==> config.mk <==
export PLATFORM = asap7
export DESIGN_NAME = instruction_fetch_flat
export DESIGN_NICKNAME = d
export VERILOG_FILES = /design/src/rtl/instruction_fetch_pkg.sv /design/src/rtl/instruction_fetch_if.sv /design/src/rtl/instruction_fetch.sv /design/src/flat_wrapper.sv
export SDC_FILE = /design/constraint.sdc
export NUM_CORES = 1
export LEC_CHECK = 0
export BUFFER_PORTS_ARGS = -buffer_cell BUFx3_ASAP7_75t_R
export CAP_MARGIN = 30
export CELL_PAD_IN_SITES_DETAIL_PLACEMENT = 1
export CELL_PAD_IN_SITES_GLOBAL_PLACEMENT = 1
export CORE_UTILIZATION = 44
export CORNER = WC
export CTS_CLUSTER_SIZE = 14
export DETAILED_ROUTE_END_ITERATION = 6
export PLACE_DENSITY_LB_ADDON = 0.1
export SYNTH_ARGS = -nofsm -noshare
export SYNTH_HDL_FRONTEND = slang
export SYNTH_SLANG_ARGS = --single-unit
export TNS_END_PERCENT = 50
==> constraint.sdc <==
# times in ps, capacitances in fF
create_clock -name clk -period 730 [get_ports clk]
set_input_delay 36.5 -clock clk [delete_from_list [all_inputs] [get_ports clk]]
set_output_delay 36.5 -clock clk [all_outputs]
set_load 2 [all_outputs]
==> src/rtl/instruction_fetch_pkg.sv <==
// Shared CPU package: opcode constants, fetch FSM encoding and the reset instruction.
// The decoder and control FSM import the same definitions.
package instruction_fetch_pkg;

  localparam logic [3:0] OP_NOP = 4'b0000;
  localparam logic [3:0] OP_LDA = 4'b0001;
  localparam logic [3:0] OP_ADD = 4'b0010;
  localparam logic [3:0] OP_SUB = 4'b0011;
  localparam logic [3:0] OP_STA = 4'b0100;
  localparam logic [3:0] OP_JMP = 4'b1000;
  localparam logic [3:0] OP_JZ  = 4'b1001;
  localparam logic [3:0] OP_HLT = 4'b1101;

  // Reset value of the instruction register; the decoder also treats it as HLT.
  localparam logic [15:0] RESET_INSTR = {OP_HLT, 12'h000};

  typedef enum logic [1:0] {
    IDLE   = 2'd0,
    RD_HI  = 2'd1,
    RD_LO  = 2'd2,
    HALTED = 2'd3
  } fetch_state_t;

  function automatic logic is_hlt(input logic [7:0] opcode_byte);
    return opcode_byte[7:4] == OP_HLT;
  endfunction

endpackage

==> src/rtl/instruction_fetch_if.sv <==
// Bus between the control FSM / ROM side (master) and the fetch unit (slave).
// fetch_en is a request the fetch unit samples only while IDLE; instr_valid is a
// one-cycle pulse with no back-pressure, and pc_load redirects at any point before HALTED.
interface instruction_fetch_if #(
  parameter int PC_W = 8
);
  logic            fetch_en;
  logic            pc_load;
  logic [PC_W-1:0] pc_target;
  logic [7:0]      rom_data;
  logic [PC_W-1:0] rom_addr;
  logic [15:0]     Fetch;
  logic            instr_valid;
  logic [PC_W-1:0] pc;
  logic            halted;

  modport master (
    output fetch_en, pc_load, pc_target, rom_data,
    input  rom_addr, Fetch, instr_valid, pc, halted
  );

  modport slave (
    input  fetch_en, pc_load, pc_target, rom_data,
    output rom_addr, Fetch, instr_valid, pc, halted
  );
endinterface

==> src/rtl/instruction_fetch.sv <==
// Two-byte big-endian instruction fetch from a synchronous byte ROM.
// Reads the opcode byte, then the operand byte, and stops for good on HLT.
module instruction_fetch
  import instruction_fetch_pkg::*;
#(
  parameter int              PC_W     = 8,
  parameter logic [PC_W-1:0] RESET_PC = '0
) (
  input  logic                 clk,
  input  logic                 reset,
  instruction_fetch_if.slave   bus,
  output fetch_state_t         state_dbg
);

  localparam logic [PC_W-1:0] ALIGN_MASK = ~PC_W'(1);

  fetch_state_t    state;
  logic [PC_W-1:0] pc_q;
  logic [15:0]     fetch_q;
  logic [7:0]      hi_byte;
  logic            instr_valid_q;
  logic            halted_q;

  always_ff @(posedge clk) begin
    if (reset) begin
      state         <= IDLE;
      pc_q          <= RESET_PC;
      fetch_q       <= RESET_INSTR;
      hi_byte       <= 8'h00;
      instr_valid_q <= 1'b0;
      halted_q      <= 1'b0;
    end else begin
      instr_valid_q <= 1'b0;
      case (state)
        IDLE: begin
          if (bus.pc_load) begin
            pc_q <= bus.pc_target & ALIGN_MASK;
          end else if (bus.fetch_en) begin
            state <= RD_HI;
          end
        end
        RD_HI: begin
          if (bus.pc_load) begin
            pc_q  <= bus.pc_target & ALIGN_MASK;
            state <= IDLE;
          end else begin
            hi_byte <= bus.rom_data;
            state   <= RD_LO;
          end
        end
        RD_LO: begin
          if (bus.pc_load) begin
            pc_q  <= bus.pc_target & ALIGN_MASK;
            state <= IDLE;
          end else begin
            fetch_q       <= {hi_byte, bus.rom_data};
            instr_valid_q <= 1'b1;
            pc_q          <= pc_q + PC_W'(2);
            // halted rises together with the HLT instruction's valid pulse
            if (is_hlt(hi_byte)) begin
              halted_q <= 1'b1;
              state    <= HALTED;
            end else begin
              state <= IDLE;
            end
          end
        end
        HALTED: state <= HALTED;
        default: state <= IDLE;
      endcase
    end
  end

  // The ROM registers the address, so RD_HI already points at the low byte.
  assign bus.rom_addr    = (state == RD_HI) ? pc_q + PC_W'(1) : pc_q;
  assign bus.Fetch       = fetch_q;
  assign bus.instr_valid = instr_valid_q;
  assign bus.pc          = pc_q;
  assign bus.halted      = halted_q;
  assign state_dbg       = state;

endmodule

==> src/flat_wrapper.sv <==
// flat-port wrapper written by rule: the top's interface ports become plain ports
module instruction_fetch_flat import instruction_fetch_pkg::*;
#(
  parameter int              PC_W     = 8,
  parameter logic [PC_W-1:0] RESET_PC = '0
)
  (clk, reset, state_dbg, bus_fetch_en, bus_pc_load, bus_pc_target, bus_rom_data, bus_rom_addr, bus_Fetch, bus_instr_valid, bus_pc, bus_halted);
  instruction_fetch_if #(.PC_W(PC_W)) bus_i ();
  input  logic clk;
  input  logic reset;
  output fetch_state_t state_dbg;
  input wire logic [$bits(bus_i.fetch_en)-1:0] bus_fetch_en;
  input wire logic [$bits(bus_i.pc_load)-1:0] bus_pc_load;
  input wire logic [$bits(bus_i.pc_target)-1:0] bus_pc_target;
  input wire logic [$bits(bus_i.rom_data)-1:0] bus_rom_data;
  output wire logic [$bits(bus_i.rom_addr)-1:0] bus_rom_addr;
  output wire logic [$bits(bus_i.Fetch)-1:0] bus_Fetch;
  output wire logic [$bits(bus_i.instr_valid)-1:0] bus_instr_valid;
  output wire logic [$bits(bus_i.pc)-1:0] bus_pc;
  output wire logic [$bits(bus_i.halted)-1:0] bus_halted;
  assign bus_i.fetch_en = bus_fetch_en;
  assign bus_i.pc_load = bus_pc_load;
  assign bus_i.pc_target = bus_pc_target;
  assign bus_i.rom_data = bus_rom_data;
  assign bus_rom_addr = bus_i.rom_addr;
  assign bus_Fetch = bus_i.Fetch;
  assign bus_instr_valid = bus_i.instr_valid;
  assign bus_pc = bus_i.pc;
  assign bus_halted = bus_i.halted;
  instruction_fetch #(.PC_W(PC_W), .RESET_PC(RESET_PC)) u_core (.clk(clk), .reset(reset), .bus(bus_i), .state_dbg(state_dbg));
endmodule
==> asap7_excerpts/config.mk <==
# From asap7/config.mk (excerpt)
# The design's config.mk overrides what is set with ?=.
export DONT_USE_CELLS          = *x1p*_ASAP7* *xp*_ASAP7*
export DONT_USE_CELLS          += SDF* ICG*
export MIN_ROUTING_LAYER       ?= M2
export MIN_CLK_ROUTING_LAYER   ?= M4
export MAX_ROUTING_LAYER       ?= M7
==> asap7_excerpts/tech.lef <==
# From asap7/lef/asap7_tech_1x_201209.lef (excerpt)
LAYER M1
  TYPE ROUTING ;
  DIRECTION VERTICAL ;
  PITCH 0.036 ;
  WIDTH 0.018 ;
END M1
LAYER M2
  TYPE ROUTING ;
  DIRECTION HORIZONTAL ;
  WIDTH 0.018 ;
  PITCH 0.045 0.036 ;
END M2
LAYER M3
  TYPE ROUTING ;
  DIRECTION VERTICAL ;
  PITCH 0.036 ;
  WIDTH 0.018 ;
END M3
LAYER M4
  TYPE ROUTING ;
  DIRECTION HORIZONTAL ;
  PITCH 0.048 ;
  WIDTH 0.024 ;
END M4
LAYER M5
  TYPE ROUTING ;
  DIRECTION VERTICAL ;
  PITCH 0.048 ;
  WIDTH 0.024 ;
END M5
LAYER M6
  TYPE ROUTING ;
  DIRECTION HORIZONTAL ;
  PITCH 0.064 ;
  WIDTH 0.032 ;
END M6
LAYER M7
  TYPE ROUTING ;
  DIRECTION VERTICAL ;
  PITCH 0.064 ;
  WIDTH 0.032 ;
  TYPE ROUTING ;
  DIRECTION VERTICAL ;
END M7
# From asap7/lef/asap7sc7p5t_28_R_1x_220121a.lef (excerpt)
SITE asap7sc7p5t
  CLASS CORE ;
  SIZE 0.054 BY 0.270 ;
END asap7sc7p5t
==> asap7_excerpts/setRC.tcl <==
# From asap7/setRC.tcl (excerpt)
# kohm/um and fF/um, for estimates until the routed wires are extracted.
set_layer_rc -layer M2 -resistance 4.62311E-02 -capacitance 1.84542E-01
set_layer_rc -layer M3 -resistance 3.63251E-02 -capacitance 1.53955E-01
set_layer_rc -layer M4 -resistance 2.03083E-02 -capacitance 1.89434E-01
set_layer_rc -layer M5 -resistance 1.93005E-02 -capacitance 1.71593E-01
set_layer_rc -layer M6 -resistance 1.18619E-02 -capacitance 1.76146E-01
set_layer_rc -layer M7 -resistance 1.25311E-02 -capacitance 1.47030E-01
set_wire_rc -signal -resistance 3.23151E-02 -capacitance 1.73323E-01
set_wire_rc -clock -resistance 5.13971E-02 -capacitance 1.44549E-01
==> asap7_excerpts/cells.lib <==
/* Excerpt of the cell library that the flow read, with its values unchanged. Cells: for some kinds
   of gate, the type with the most total area after synthesis of the first run. It also covers part
   of the worst setup path after layout of the first run. Some of that path's arcs have their delay
   table, in full. Units and nominal conditions, the same in each file, are given once. Everything
   else is left out. */
/* asap7/lib/NLDM/asap7sc7p5t_AO_RVT_SS_nldm_211120.lib.gz */
library (asap7sc7p5t_AO_RVT_SS_nldm_211120) {
  delay_model : table_lookup;
  capacitive_load_unit (1,ff);
  leakage_power_unit : "1pW";
  time_unit : "1ps";
  voltage_unit : "1V";
  input_threshold_pct_fall : 50;
  input_threshold_pct_rise : 50;
  nom_temperature : 100;
  nom_voltage : 0.63;
  output_threshold_pct_fall : 50;
  output_threshold_pct_rise : 50;
  slew_lower_threshold_pct_fall : 10;
  slew_lower_threshold_pct_rise : 10;
  slew_upper_threshold_pct_fall : 90;
  slew_upper_threshold_pct_rise : 90;
  operating_conditions (PVT_0P63V_100C) {
    process : 1;
    temperature : 100;
    voltage : 0.63;
  }
  cell (AO21x1_ASAP7_75t_R) {
    area : 0.08748;
    leakage_power () {
      value : 1595.57;
    }
    pin (Y) {
      direction : output;
      function : "(A1 * A2) + (B)";
    }
    pin (A1) {
      direction : input;
      capacitance : 0.514506;
    }
    pin (A2) {
      direction : input;
      capacitance : 0.528252;
    }
    pin (B) {
      direction : input;
      capacitance : 0.529141;
    }
  }
}
/* asap7/lib/NLDM/asap7sc7p5t_INVBUF_RVT_SS_nldm_220122.lib.gz */
library (asap7sc7p5t_INVBUF_RVT_SS_nldm_211120) {
  cell (BUFx2_ASAP7_75t_R) {
    area : 0.0729;
    leakage_power () {
      value : 1885.9;
    }
    pin (Y) {
      direction : output;
      function : "A";
    }
    pin (A) {
      direction : input;
      capacitance : 0.5065;
    }
  }
}
/* asap7/lib/NLDM/asap7sc7p5t_OA_RVT_SS_nldm_211120.lib.gz */
library (asap7sc7p5t_OA_RVT_SS_nldm_211120) {
  lu_table_template (delay_template_7x7_x1) {
    variable_1 : input_net_transition;
    variable_2 : total_output_net_capacitance;
  }
  cell (OA211x2_ASAP7_75t_R) {
    area : 0.11664;
    leakage_power () {
      value : 2244.72;
    }
    pin (Y) {
      direction : output;
      function : "(A1 * B * C) + (A2 * B * C)";
      timing () {
        related_pin : "A2";
        timing_sense : positive_unate;
        timing_type : combinational;
        cell_rise (delay_template_7x7_x1) {
          index_1 ("5, 10, 20, 40, 80, 160, 320");
          index_2 ("1.44, 2.88, 5.76, 11.52, 23.04, 46.08, 92.16");
          values ( \
            "37.2844, 43.7591, 54.6589, 74.1348, 111.435, 185.298, 332.682", \
            "38.6386, 45.1171, 56.013, 75.4973, 112.799, 186.667, 334.032", \
            "41.541, 48.0157, 58.9054, 78.4, 115.705, 189.584, 336.954", \
            "47.8231, 54.2805, 65.1626, 84.6515, 121.968, 195.848, 343.224", \
            "58.3375, 64.9339, 75.8598, 95.3524, 132.721, 206.547, 353.871", \
            "72.3161, 79.0523, 90.2397, 109.89, 147.56, 221.516, 368.843", \
            "91.0032, 98.3797, 109.835, 129.669, 167.146, 241.379, 388.786" \
          );
        }
      }
    }
    pin (A1) {
      direction : input;
      capacitance : 0.452518;
    }
    pin (A2) {
      direction : input;
      capacitance : 0.481403;
    }
    pin (B) {
      direction : input;
      capacitance : 0.364942;
    }
    pin (C) {
      direction : input;
      capacitance : 0.375156;
    }
  }
}
/* asap7/lib/NLDM/asap7sc7p5t_SEQ_RVT_SS_nldm_220123.lib */
library (asap7sc7p5t_SEQ_RVT_SS_nldm_220123) {
  lu_table_template (delay_template_7x7) {
    variable_1 : input_net_transition;
    variable_2 : total_output_net_capacitance;
  }
  cell (DFFHQNx1_ASAP7_75t_R) {
    area : 0.2916;
    leakage_power () {
      value : 3148.24;
    }
    pin (QN) {
      direction : output;
      function : "IQN";
      timing () {
        related_pin : "CLK";
        timing_sense : non_unate;
        timing_type : rising_edge;
        cell_rise (delay_template_7x7) {
          index_1 ("5, 10, 20, 40, 80, 160, 320");
          index_2 ("0.72, 1.44, 2.88, 5.76, 11.52, 23.04, 46.08");
          values ( \
            "68.8935, 76.5347, 89.0468, 110.158, 148.157, 222.098, 369.315", \
            "70.7005, 78.3365, 90.8545, 111.962, 149.964, 223.905, 371.122", \
            "74.3807, 82.0118, 94.5251, 115.641, 153.635, 227.579, 374.803", \
            "81.1795, 88.81, 101.323, 122.435, 160.434, 234.392, 381.591", \
            "91.51, 99.1698, 111.686, 132.8, 170.79, 244.732, 391.961", \
            "106.218, 113.873, 126.389, 147.51, 185.513, 259.439, 406.666", \
            "126.752, 134.408, 146.944, 168.06, 206.058, 280.033, 427.459" \
          );
        }
      }
    }
    pin (CLK) {
      direction : input;
      capacitance : 0.446638;
    }
    pin (D) {
      direction : input;
      capacitance : 0.524726;
    }
    ff (IQN,IQNN) {
      clocked_on : "CLK";
      next_state : "!D";
    }
  }
}
/* asap7/lib/NLDM/asap7sc7p5t_SIMPLE_RVT_SS_nldm_211120.lib.gz */
library (asap7sc7p5t_SIMPLE_RVT_SS_nldm_211120) {
  cell (NAND2x1_ASAP7_75t_R) {
    area : 0.08748;
    leakage_power () {
      value : 1019.9;
    }
    pin (Y) {
      direction : output;
      function : "(!A) + (!B)";
    }
    pin (A) {
      direction : input;
      capacitance : 0.924899;
    }
    pin (B) {
      direction : input;
      capacitance : 0.924444;
    }
  }
}
-- Word level (Yosys, flattened, before mapping)
Cells that the tools add are included.
- add/subtract/negate cells: 2
- equal/unequal tests: 7
- multiplexer cells: 11
- bitwise gates (word level): 2
- reductions and logical operators: 9
- operators by type and width (cell ; count):
    $mux 8 ; 3
    $pmux 8 s2 ; 1
    $mux 2 ; 5
    $add 8x1->8 const B ; 1
    $add 8x2->8 const B ; 1
    $pmux 2 s4 ; 1
    $reduce_and 2->1 ; 4
    $eq 2x2->1 const B ; 2
    $eq 4x4->1 const B ; 1
    $ne 2x2->1 const B ; 2
    $reduce_or 2->1 ; 2
    $reduce_and 3->1 ; 1
    $eq 2x1->1 const B ; 1
    $logic_not 2->1 ; 1
    $ne 2x1->1 const B ; 1
    $not 1->1 ; 2
    $reduce_bool 2->1 ; 1
    $mux 1 ; 1
- flip-flop bits (word level): 36
- bits of input ports: 20
- output and inout port bits: 36
- word-level logic and storage cells: 37

-- Logic depth before layout (Yosys ltp)
Gate-level depths: netlist of the first run.
- depth after elaboration: 4
- mapped depth: 7
- depth with buffers taken out: 4

-- Least setup slack after synthesis of the first run
OpenSTA, ideal clock, no wires.
- kind: register to register
- start point: reg u_core.state[1] (netlist: u_core.state_dbg[1])
- end point: reg u_core.hi_byte[6]
- setup time: 26.8 ps
- arrival time: 330.8 ps
- data required time: 703.2 ps
- slack: 372.3 ps
- stages on the path, launching flop included: 8
- cell sequence: DFFHQNx1 INVx4 OR3x1 BUFx6f BUFx12f NAND2x1 OA211x2 BUFx6f
- cells in the longest elaborated chain, start to end: 2
- ends and longest elaborated chain (what ; RTL line ; source):
    from (decl) ; instruction_fetch.sv:17 ; fetch_state_t state;
    from (signal assigned) ; instruction_fetch.sv:26 ; state <= IDLE;
    from (signal assigned) ; instruction_fetch.sv:39 ; state <= RD_HI;
    from (signal assigned) ; instruction_fetch.sv:45 ; state <= IDLE;
    $eq 2x1->1 ; instruction_fetch.sv:34 ; case (state)
    $reduce_and 2->1 (no line) ; - ;
    to (signal assigned) ; instruction_fetch.sv:47 ; hi_byte <= bus.rom_data;
    to (decl) ; instruction_fetch.sv:20 ; logic [7:0] hi_byte;
No other way between the ends.
A chain may end at the register's enable or synchronous reset.

-- Final worst setup path of the first run
- start point: reg u_core.state[1] (netlist: u_core.state_dbg[1])
- end point: reg u_core.fetch_q[3] (netlist: u_core.bus.Fetch[3])
- cells in the longest elaborated chain, start to end: 2
- ends and longest elaborated chain (what ; RTL line ; source):
    $eq 2x2->1 ; instruction_fetch.sv:34 ;
    $reduce_and 2->1 (no line) ; - ;
    to (signal assigned) ; instruction_fetch.sv:56 ; fetch_q <= {hi_byte, bus.rom_data};
    to (decl) ; instruction_fetch.sv:19 ; logic [15:0] fetch_q;
No other way between the ends.

-- Use of the excerpt's cells after synthesis of the first run
- instances and area (cell type ; count ; area of all instances (µm²)):
    DFFHQNx1 ; 35 ; 10.206
    OA211x2 ; 21 ; 2.449
    BUFx2 ; 26 ; 1.895
    AO21x1 ; 21 ; 1.837
    NAND2x1 ; 18 ; 1.575
    other types (23) ; 98 ; 8.879
    all cells ; 219 ; 26.842

-- Worst setup path after layout of the first run, arc by arc
Extracted parasitics: loads include the wires, and delays are computed at the effective capacitance, not at the whole load.
- kind: register to register
- launch clock arrival: 78.0 ps
- arc by arc (cell type ; timing arc ; edges ; wire delay to the input (ps) ; input transition (ps) ; load capacitance (fF) ; cell delay (ps)):
    DFFHQNx1 ; CLK->QN ; rise->rise ; 0.0 ; 54.9 ; 12.97 ; 172.6
    NOR2x2 ; A->Y ; rise->fall ; 1.1 ; 204.4 ; 11.24 ; 97.1
    NAND2x1 ; B->Y ; fall->rise ; 1.0 ; 110.0 ; 6.86 ; 89.4
    OA211x2 ; A2->Y ; rise->rise ; 1.9 ; 122.2 ; 0.84 ; 62.9
- arrival time: 504.1 ps
- data required time: 790.1 ps
- slack: 286.0 ps

==> results.ini, run 1 <==
[clock_network]
ctsResizeCount=0
cts_tree=done
clock-root-buffer=BUFx2
cts_buffer_depth=2
htree_levels=2
clkTransAtPathRegs_ps=55
clock_latency_ps=81
cts.sinks=35
numCtsBuffers=5

[timing]
fmax_ghz=2.25
period_needed_ps=444
tns_ps=0
setup_violations=0
relSlewSlack=0.248
final_max_slew_viol_count=0
rsz0062_at_grt=no
finalCritPeriodShare=0.608
skew_ps=8.72
tightest_slew_ps=241
hold_viol=0

[yosys]
synthTopCellsByCount=DFFHQNx1 (35), INVx1 (28), BUFx2 (26), AO21x1 (21), OA211x2 (21)
synth-compound-area-share=0.249
syn_area_um2=26.8
yosys_warnings=1
yosysTopAreaCell=DFFHQNx1
syn_nets=239
synth-seq-cells=35
synthSimpleGateAreaFrac=0.169
yosysMostFrequentCell=DFFHQNx1
avgSynthCellArea_um2=0.123
async_flop_share=0
synth_ff_type=DFFHQNx1
synthTopCellsByArea=DFFHQNx1 (38%), OA211x2 (9.1%), BUFx2 (7.1%)
yosysTopAreaCellShare=0.380
post_synth_xor_area_fraction=0
synth_comb_area_leader=compound AO/OA/AOI/OAI gates
synth_cell_types=28
synthAdderAreaFrac=0
synth_seq_area_share=0.380
synthCells=219

[floorplanning]
die_x_um=9.81
start_util=0.457
ioPinCount=56
core-area_um2=58.8
die_y_um=9.81
rows=28
die-area_um2=96.2

[setup_path]
critPathRequiredTime_ps=790
end_kind=flip-flop
path_max_fanout=16
cp.arrival_ps=504
worstSetupPathType=reg2reg
cp-start-kind=flip-flop

[layout]
num-nets-final=270
multi_input_area_um2=11.2
nFillCells=429
drive_above_1_share=0.466
seq_area_um2=10.2
synthToLayoutAreaGrowth_pct=14.8
fin_cells=307
diodes=0

[global_route]
grt_overflow_total=0
grt_pass1_vias=1997
grt_usage=0.0701
grt_start_max_net_pins=28
grt_pass1_wl_um=873

[flow_run]
maxCapViolations=0

[detailed_routing]
drt_wl_total_um=535
vias=1867
wire_per_inst_um=1.74
drtIter0Drc=26
drtAntennaViolNets=0
vias_per_cell=6.08
drc=0
dr.pass1.iters=3

[placed_design]
io_buffer_count=53
finalWeightedCongestion=0.511
dp_hpwl_um=387
place_inst=287

[pwr]
leakage_nw=429
p_per_area_nw_per_um2=2890
power_uw=89.1
ir_drop_uv=636

[min_path]
min_path_type=in2reg

[status]
status=complete, no violations

[cells in the final DEF, fill, tap and decap left out, types with 5 or more instances in the layout]
master and n:
OA211x2 21, DFFHQNx1 35, OR3x1 6, INVx1 28, NAND2x1 18, AOI21x1 5, OA21x2 10, OR4x1 7
AND2x2 6, AO21x1 21, BUFx3 53, BUFx2 18
[layer usage]
metal	vias to the layer above	GRT usage	routed length [um]	part of all wire
M4	36	0.0297	34	0.064
M6	0	0	0	0
M5	0	0.0306	29	0.054
M2	980	0.143	210	0.39
M7	-	0	0	0
M1	764	-	-	-
M3	87	0.138	260	0.49
[stage by stage]
| stage | setup slack (ps) | hold WS, ps | util | cell area [um^2] |
|---|---|---|---|---|
| after detailed placement | 290 | 72.8 | 0.497 | 29.2 |
| after CTS | 280 | 1.09 | 0.523 | 30.7 |
| after global placement | 294 | 71.8 | 0.497 | 29.2 |
| after floorplan | 372 | 57.6 | - | 26.8 |
| after global routing | 261 | 2.21 | 0.524 | 30.8 |
| final | 286 | 1.25 | 0.524 | 30.8 |
[power by group]
group	total [mW]	leakage (nW)	switching [mW]	internal (mW)
clock	0.0276	11.8	0.0164	0.0112
combinational	0.0137	324	0.00605	0.00735
sequential	0.0478	93.1	0.00161	0.0461
[timing repair]
action,4_1_cts,5_1_grt
hold endpoints to repair,23,1
hold buffers,11,1
setup buffers,0,0
[sequential cells by signal, indices dropped and copies added (netlist names)]
| register | cells |
|---|---|
| u_core.bus.halted | 1 |
| u_core.bus.pc | 7 |
| u_core.bus.instr_valid | 1 |
| u_core.hi_byte | 8 |
| u_core.state_dbg | 2 |
| u_core.bus.Fetch | 16 |
[worst paths after layout]
| path | from | endpoint | slack (ps) | cells past startpoint |
|---|---|---|---|---|
| worst min register to register | u_core.bus.halted$_SDFFE_PP0P_ | u_core.bus.halted$_SDFFE_PP0P_ | 79 | 1 |
| worst min-delay path | reset | u_core.bus.pc[5]$_SDFFE_PP0P_ | 1 | 3 |
| worst max-delay path | u_core.state_dbg[1]$_SDFFE_PP0P_ | u_core.bus.Fetch[3]$_SDFFE_PP0P_ | 286 | 3 |
| worst max register to register | u_core.state_dbg[1]$_SDFFE_PP0P_ | u_core.bus.Fetch[3]$_SDFFE_PP0P_ | 286 | 3 |
[cell type report]
type,count,share of cell area
Multi-Input combinational cell,111,0.364
Sequential cell,35,0.331
Timing Repair Buffer,66,0.181
Tap cell,56,0.0530
Inverter,30,0.0445
Clock buffer,6,0.0185
Clock inverter,2,0.00568
Tie cell,1,0.00142
[critical path, cell delays in order (launching register included)]
cell      delay [ps]
DFFHQNx1         173
NOR2x2            97
NAND2x1           89
OA211x2           63
[cell families (layout without fill, tap and decap cells)]
group           count (synthesis)  after routing
buf+inv                        72            104
compound gates                 62             62
simple gates                   49             49
flops                          35             35
other cells                     1              1
No activity file was read; power rests on OpenSTA's default activity.
==> inputs of run 2 (changes only) <==
--- a/config.mk
+++ b/config.mk
@@ -9,7 +9,7 @@
 export CAP_MARGIN = 30
 export CELL_PAD_IN_SITES_DETAIL_PLACEMENT = 1
 export CELL_PAD_IN_SITES_GLOBAL_PLACEMENT = 1
-export CORE_UTILIZATION = 44
+export CORE_UTILIZATION = 37
 export CORNER = WC
 export CTS_CLUSTER_SIZE = 14
 export DETAILED_ROUTE_END_ITERATION = 6
==> constraint.sdc (replaced) <==
# times in ps, capacitances in fF
create_clock -name clk -period 400 [get_ports clk]
set_input_delay 20 -clock clk [delete_from_list [all_inputs] [get_ports clk]]
set_output_delay 20 -clock clk [all_outputs]
set_load 2 [all_outputs]
==> run 2 against run 1 <==
First-iteration DRC count is 69% higher. Hold slack better by 6.1 ps. Count of clock-buffer cells in the layout is 1 higher. Global-route usage is 0.62 points lower. Via count is 2.8% higher. Combinational power is 98% higher. Clock skew is 0.84 ps lower. Sequential cell count stayed put. Critical endpoint is now u_core.state_dbg[0]$_SDFFE_PP0P_.
==> results.ini, run 2 (same netlist as run 1, synthesis figures left out) <==
[floorplanning]
die_y_um=10.5  ; was 9.81 um
core-area_um2=71.0  ; was 58.8 um^2
ioPinCount=56  ; unchanged
rows=31  ; was 28
start_util=0.378  ; was 0.457
die_x_um=10.5  ; was 9.81 um
die-area_um2=111  ; was 96.2 um^2

[layout]
final_common_cell=BUFx3  ; unchanged
fin_util=0.452  ; was 0.524
fin_cells=328  ; was 307
layout_common_cells=BUFx3 (53), DFFHQNx1 (35), BUFx2 (34)  ; was BUFx3 (53), DFFHQNx1 (35), INVx1 (28)
nFillCells=510  ; was 429
largest_reg_flops=16  ; unchanged
fin_area_um2=32.1  ; was 30.8 um^2
diodes=0  ; unchanged
num-nets-final=286  ; was 270
synthToLayoutAreaGrowth_pct=19.6  ; was 14.8%
drive_above_1_share=0.496  ; was 0.466

[timing]
skew_ps=7.88  ; was 8.72 ps
tns_ps=0  ; unchanged
fmax_ghz=2.62  ; was 2.25 GHz
hold_viol=0  ; unchanged
rsz0062_at_grt=no  ; unchanged
period_needed_ps=381  ; was 444 ps
finalCritPeriodShare=0.953  ; was 0.608
relSlewSlack=0.564  ; was 0.248
final_max_slew_viol_count=0  ; unchanged
setup_violations=0  ; unchanged
tightest_slew_ps=139  ; was 241 ps

[global_route]
grt_start_max_net_pins=21  ; was 28
grt_pass1_vias=1993  ; was 1997
grt_overflow_total=0  ; unchanged
grt_pass1_wl_um=900  ; was 873 um
grt_usage=0.0638  ; was 0.0701

[detailed_routing]
vias=1919  ; was 1867
drt_wl_total_um=555  ; was 535 um
vias_per_cell=5.85  ; was 6.08
drc=0  ; unchanged
wl_m4_um=45  ; was 34 um
dr.pass1.iters=3  ; unchanged
drtIter0Drc=44  ; was 26
wl_m3_um=248  ; was 260 um
wire_per_inst_um=1.69  ; was 1.74 um
m2Wirelength_um=239  ; was 210 um
drtAntennaViolNets=0  ; unchanged
top_layer=M5  ; unchanged

[clock_network]
cts_tree=done  ; unchanged
clkTransAtPathRegs_ps=47  ; was 55 ps
clock_latency_ps=77  ; was 81 ps
ctsResizeCount=0  ; unchanged
cts_buffer_depth=2  ; unchanged
clock-root-buffer=BUFx2  ; unchanged
htree_levels=2  ; unchanged
numCtsBuffers=5  ; unchanged
cts.sinks=35  ; unchanged

[placed_design]
finalWeightedCongestion=0.510  ; was 0.511
placed_cell_area_um2=30.0  ; was 29.2 um^2
place_inst=302  ; was 287
io_buffer_count=53  ; unchanged
dp_hpwl_um=405  ; was 387 um

[setup_path]
cp-start-kind=flip-flop  ; unchanged
critPathRequiredTime_ps=479  ; was 790 ps
end_kind=flip-flop  ; unchanged
worstSetupPathType=reg2reg  ; unchanged
critPathLaunch=u_core.state_dbg[1]$_SDFFE_PP0P_  ; unchanged
reg2reg_from=u_core.state_dbg[1]$_SDFFE_PP0P_  ; unchanged
cp.arrival_ps=460  ; was 504 ps
path_max_fanout=10  ; was 16

[min_path]
min_path_type=in2reg  ; unchanged
min_from=bus_pc_target[5]  ; was reset

[status]
status=complete, no violations  ; unchanged

[pwr]
p_per_area_nw_per_um2=5040  ; was 2890 nW/um^2
swShare=0.253  ; was 0.270
leakage_nw=448  ; was 429 nW
intPower_uw=120  ; was 64.7 uW
switchingPower_uw=40.9  ; was 24.0 uW
p_clk_frac=0.298  ; was 0.310
ir_drop_uv=1510  ; was 636 uV
p_seq_frac=0.534  ; was 0.536
pwr-share-comb=0.168  ; was 0.154
power_uw=162  ; was 89.1 uW

[flow_run]
maxCapViolations=0  ; unchanged

## run 2: changes by cell type in the layout (fill, tap and decap cells not counted)
cell    delta
BUFx2     +16
INVx5      -1
BUFx4f     +1
INVx3      -1
## run 2: final timing paths
kind / to / slack, ps / cells past startpoint
worst min-delay path: u_core.bus.pc[5]$_SDFFE_PP0P_ / 7 / 4
worst max-delay path: u_core.state_dbg[0]$_SDFFE_PP0P_ / 19 / 5
worst max register to register: u_core.state_dbg[0]$_SDFFE_PP0P_ / 19 / 5
worst min register to register: u_core.bus.halted$_SDFFE_PP0P_ / 79 / 1
## run 2: metrics by stage
step / hold WS [ps] / worst slack (ps)
6_report: 7.35 / 18.9
5_1_grt: 1.12 / 0.445
3_3_place_gp: 55.1 / 43.2
2_1_floorplan: 41.1 / 42.3
4_1_cts: 1.36 / 13.3
3_5_place_dp: 54.9 / 38.4
## run 2: power by group through the flow
stage               sequential (mW)  combinational (mW)  clock [mW]
floorplan                    0.0896              0.0193           0
global placement             0.0901              0.0248           0
detailed placement           0.0901              0.0247           0
CTS                          0.0864              0.0270      0.0489
global route                 0.0866              0.0287      0.0518
finish                       0.0864              0.0271      0.0482
## run 2: what timing repair did
action / CTS / global route
hold endpoints to repair: 25 / 3
setup buffers: 1 / 0
endpoints found under the setup margin: 1 / 0
hold buffers: 15 / 3
## run 2: cell type report
cell class / count / area (um^2) / area share
Multi-Input combinational cell: 111 / 11.2 / 0.350
Timing Repair Buffer: 82 / 6.75 / 0.210
Tie cell: 1 / 0.0437 / 0.00136
Sequential cell: 35 / 10.2 / 0.318
Clock buffer: 7 / 0.685 / 0.0214
Inverter: 30 / 1.37 / 0.0427
Tap cell: 62 / 1.81 / 0.0563
## run 2: routing by layer
layer,GRT usage,vias up
M6,0,0
M7,0,-
M4,0.0331,30
M5,0.0226,0
M2,0.140,1002
M3,0.117,92
M1,-,795
## run 2: worst max-delay path: stages (launching register included)
cell      delay (ps)
DFFHQNx1         135
NOR2x2            63
NAND2x1           75
OR2x2             62
AOI21x1           17
BUFx2             30
==> inputs of run 3 (changes only) <==
--- a/config.mk
+++ b/config.mk
@@ -9,6 +9,7 @@
 export CAP_MARGIN = 30
 export CELL_PAD_IN_SITES_DETAIL_PLACEMENT = 1
 export CELL_PAD_IN_SITES_GLOBAL_PLACEMENT = 1
+export CORE_ASPECT_RATIO = 0.8
 export CORE_UTILIZATION = 37
 export CORNER = WC
 export CTS_CLUSTER_SIZE = 14
==> constraint.sdc (replaced) <==
# times in ps, capacitances in fF
create_clock -name clk -period 400 [get_ports clk]
set_input_delay 20 -clock clk [delete_from_list [all_inputs] [get_ports clk]]
set_output_delay 20 -clock clk [all_outputs]
set_load 1 [all_outputs]
==> run 3 against run 2 <==
Core utilization rose by 0.85 points. Sequential share of layout area rose by 0.35 points. Combinational power fell by 6%. Die area rose by 0.19%. Clock skew fell by 0.16 ps. Critical path type unchanged. Largest cell class unchanged.
==> results.ini, run 3 (same netlist as run 1, synthesis figures left out) <==
[clock_network]
clock_latency_ps=76  ; was 77 ps
cts.sinks=35  ; unchanged
hold_buffers=15  ; unchanged
post-cts-setup-buffers=0  ; was 1
cts_tree=done  ; unchanged
numCtsBuffers=5  ; unchanged
clock-root-buffer=BUFx2  ; unchanged
htree_levels=2  ; unchanged
ctsResizeCount=0  ; unchanged
clkTransAtPathRegs_ps=50  ; was 47 ps
cts_buffer_depth=2  ; unchanged

[placed_design]
finalWeightedCongestion=0.510  ; about the same
placed_cell_area_um2=29.9  ; was 30.0 um^2
dp_hpwl_um=406  ; was 405 um
io_buffer_count=53  ; unchanged
pre_cts_ws_ps=41.5  ; was 38.4 ps

[floorplanning]
core-area_um2=68.9  ; was 71.0 um^2
die_x_um=11.5  ; was 10.5 um
die-area_um2=111  ; about the same
die_y_um=9.62  ; was 10.5 um
start_util=0.390  ; was 0.378
rows=27  ; was 31
ioPinCount=56  ; unchanged

[layout]
largest_reg_flops=16  ; unchanged
fin_area_um2=31.7  ; was 32.1 um^2
final_common_cell=BUFx3  ; unchanged
fin_util=0.461  ; was 0.452
diodes=0  ; unchanged
drive_above_1_share=0.494  ; was 0.496
synthToLayoutAreaGrowth_pct=18.3  ; was 19.6%
layout_common_cells=BUFx3 (53), DFFHQNx1 (35), BUFx2 (34)  ; unchanged
num-nets-final=284  ; was 286

[setup_path]
timing.rr.end=u_core.bus.pc[4]$_SDFFE_PP0P_  ; was u_core.state_dbg[0]$_SDFFE_PP0P_
end_kind=flip-flop  ; unchanged
critPathLaunch=u_core.state_dbg[1]$_SDFFE_PP0P_  ; unchanged
crit_end=u_core.bus.pc[4]$_SDFFE_PP0P_  ; was u_core.state_dbg[0]$_SDFFE_PP0P_
r2r_cells=5  ; unchanged
worstSetupPathType=reg2reg  ; unchanged
critPathRequiredTime_ps=458  ; was 479 ps
cp.arrival_ps=418  ; was 460 ps
path_max_fanout=7  ; was 10
r2r_slack_ps=40  ; was 19 ps
cp-start-kind=flip-flop  ; unchanged
reg2reg_from=u_core.state_dbg[1]$_SDFFE_PP0P_  ; unchanged

[detailed_routing]
drtAntennaViolNets=0  ; unchanged
drt_wl_total_um=555  ; unchanged
wire_per_inst_um=1.74  ; was 1.69 um
drtIter0Drc=40  ; was 44
dr.pass1.iters=2  ; was 3
vias=1970  ; was 1919
vias_per_cell=6.18  ; was 5.85
drc=0  ; unchanged

[pwr]
p_seq_frac=0.542  ; was 0.534
leakage_nw=446  ; was 448 nW
pwr-share-comb=0.160  ; was 0.168
swShare=0.243  ; was 0.253
power_uw=160  ; was 162 uW
intPower_uw=120  ; about the same
p_per_area_nw_per_um2=5030  ; was 5040 nW/um^2
ir_drop_uv=1360  ; was 1510 uV
p_clk_frac=0.298  ; about the same
switchingPower_uw=38.9  ; was 40.9 uW

[global_route]
grt_start_max_net_pins=22  ; was 21
grt_overflow_total=0  ; unchanged
grt_usage=0.0615  ; was 0.0638
grt_pass1_wl_um=857  ; was 900 um
grt_pass1_vias=1863  ; was 1993

[timing]
final_max_slew_viol_count=0  ; unchanged
tightest_slew_ps=143  ; was 139 ps
tns_ps=0  ; unchanged
finalCritPeriodShare=0.901  ; was 0.953
worst_slack_ps=39.7  ; was 18.9 ps
fmax_ghz=2.78  ; was 2.62 GHz
rsz0062_at_grt=no  ; unchanged
period_needed_ps=360  ; was 381 ps
skew_ps=7.72  ; was 7.88 ps
relSlewSlack=0.552  ; was 0.564
hold_viol=0  ; unchanged
setup_violations=0  ; unchanged

[min_path]
min_path_type=in2reg  ; unchanged

[flow_run]
maxCapViolations=0  ; unchanged

[status]
status=complete, no violations  ; unchanged

## run 3: cell types whose count changed in the layout (fill, tap and decap cells not counted)
cell / delta
BUFx4f: -1
## run 3: power groups by stage
stage / clock network (mW) / registers [mW] / logic, mW
floorplan: 0 / 0.0896 / 0.0181
global placement: 0 / 0.0901 / 0.0235
detailed placement: 0 / 0.0901 / 0.0236
CTS: 0.0488 / 0.0866 / 0.0256
global route: 0.0510 / 0.0868 / 0.0269
finish: 0.0476 / 0.0866 / 0.0255
## run 3: worst min path at each step
stage                           startpoint                              to  slack (ps)  depth (start not counted)
after global placement               reset  u_core.bus.halted$_SDFFE_PP0P_          57                          2
after detailed placement             reset  u_core.bus.halted$_SDFFE_PP0P_          57                          2
after floorplan           bus_pc_target[5]   u_core.bus.pc[5]$_SDFFE_PP0P_          41                          2
after CTS                 bus_pc_target[7]   u_core.bus.pc[7]$_SDFFE_PP0P_         0.9                          3
final                     bus_pc_target[5]   u_core.bus.pc[5]$_SDFFE_PP0P_           4                          4
after global routing      bus_pc_target[5]   u_core.bus.pc[5]$_SDFFE_PP0P_           2                          4
## run 3: critical path: stages (launching register included)
cell and delay (ps):
DFFHQNx1 120, BUFx2 62, OR4x1 58, AO21x1 39
NAND2x1 19, AND4x1 47
## run 3: final cells by class
class	instances	area (um^2)
Clock buffer	8	0.714
Multi-Input combinational cell	111	11.2
Sequential cell	35	10.2
Tap cell	54	1.57
Fill cell	481	37.1
Tie cell	1	0.0437
Timing Repair Buffer	80	6.60
Inverter	30	1.37
## run 3: metal layers
layer | global-route usage | wire length (um) | share of wire | up-vias
M7 | 0 | 0 | 0 | -
M2 | 0.150 | 264 | 0.48 | 1044
M5 | 0.0216 | 25 | 0.045 | 0
M3 | 0.104 | 219 | 0.39 | 100
M1 | - | - | - | 792
M6 | 0 | 0 | 0 | 0
M4 | 0.0258 | 45 | 0.081 | 34
## run 3: metrics by stage
| stage | hold slack (ps) | cells |
|---|---|---|
| after detailed placement | 57.1 | 295 |
| final | 4.18 | 319 |
| after global routing | 2.30 | 319 |
| after global placement | 57.0 | 295 |
| after CTS | 0.854 | 318 |
| after floorplan | 41.1 | 219 |
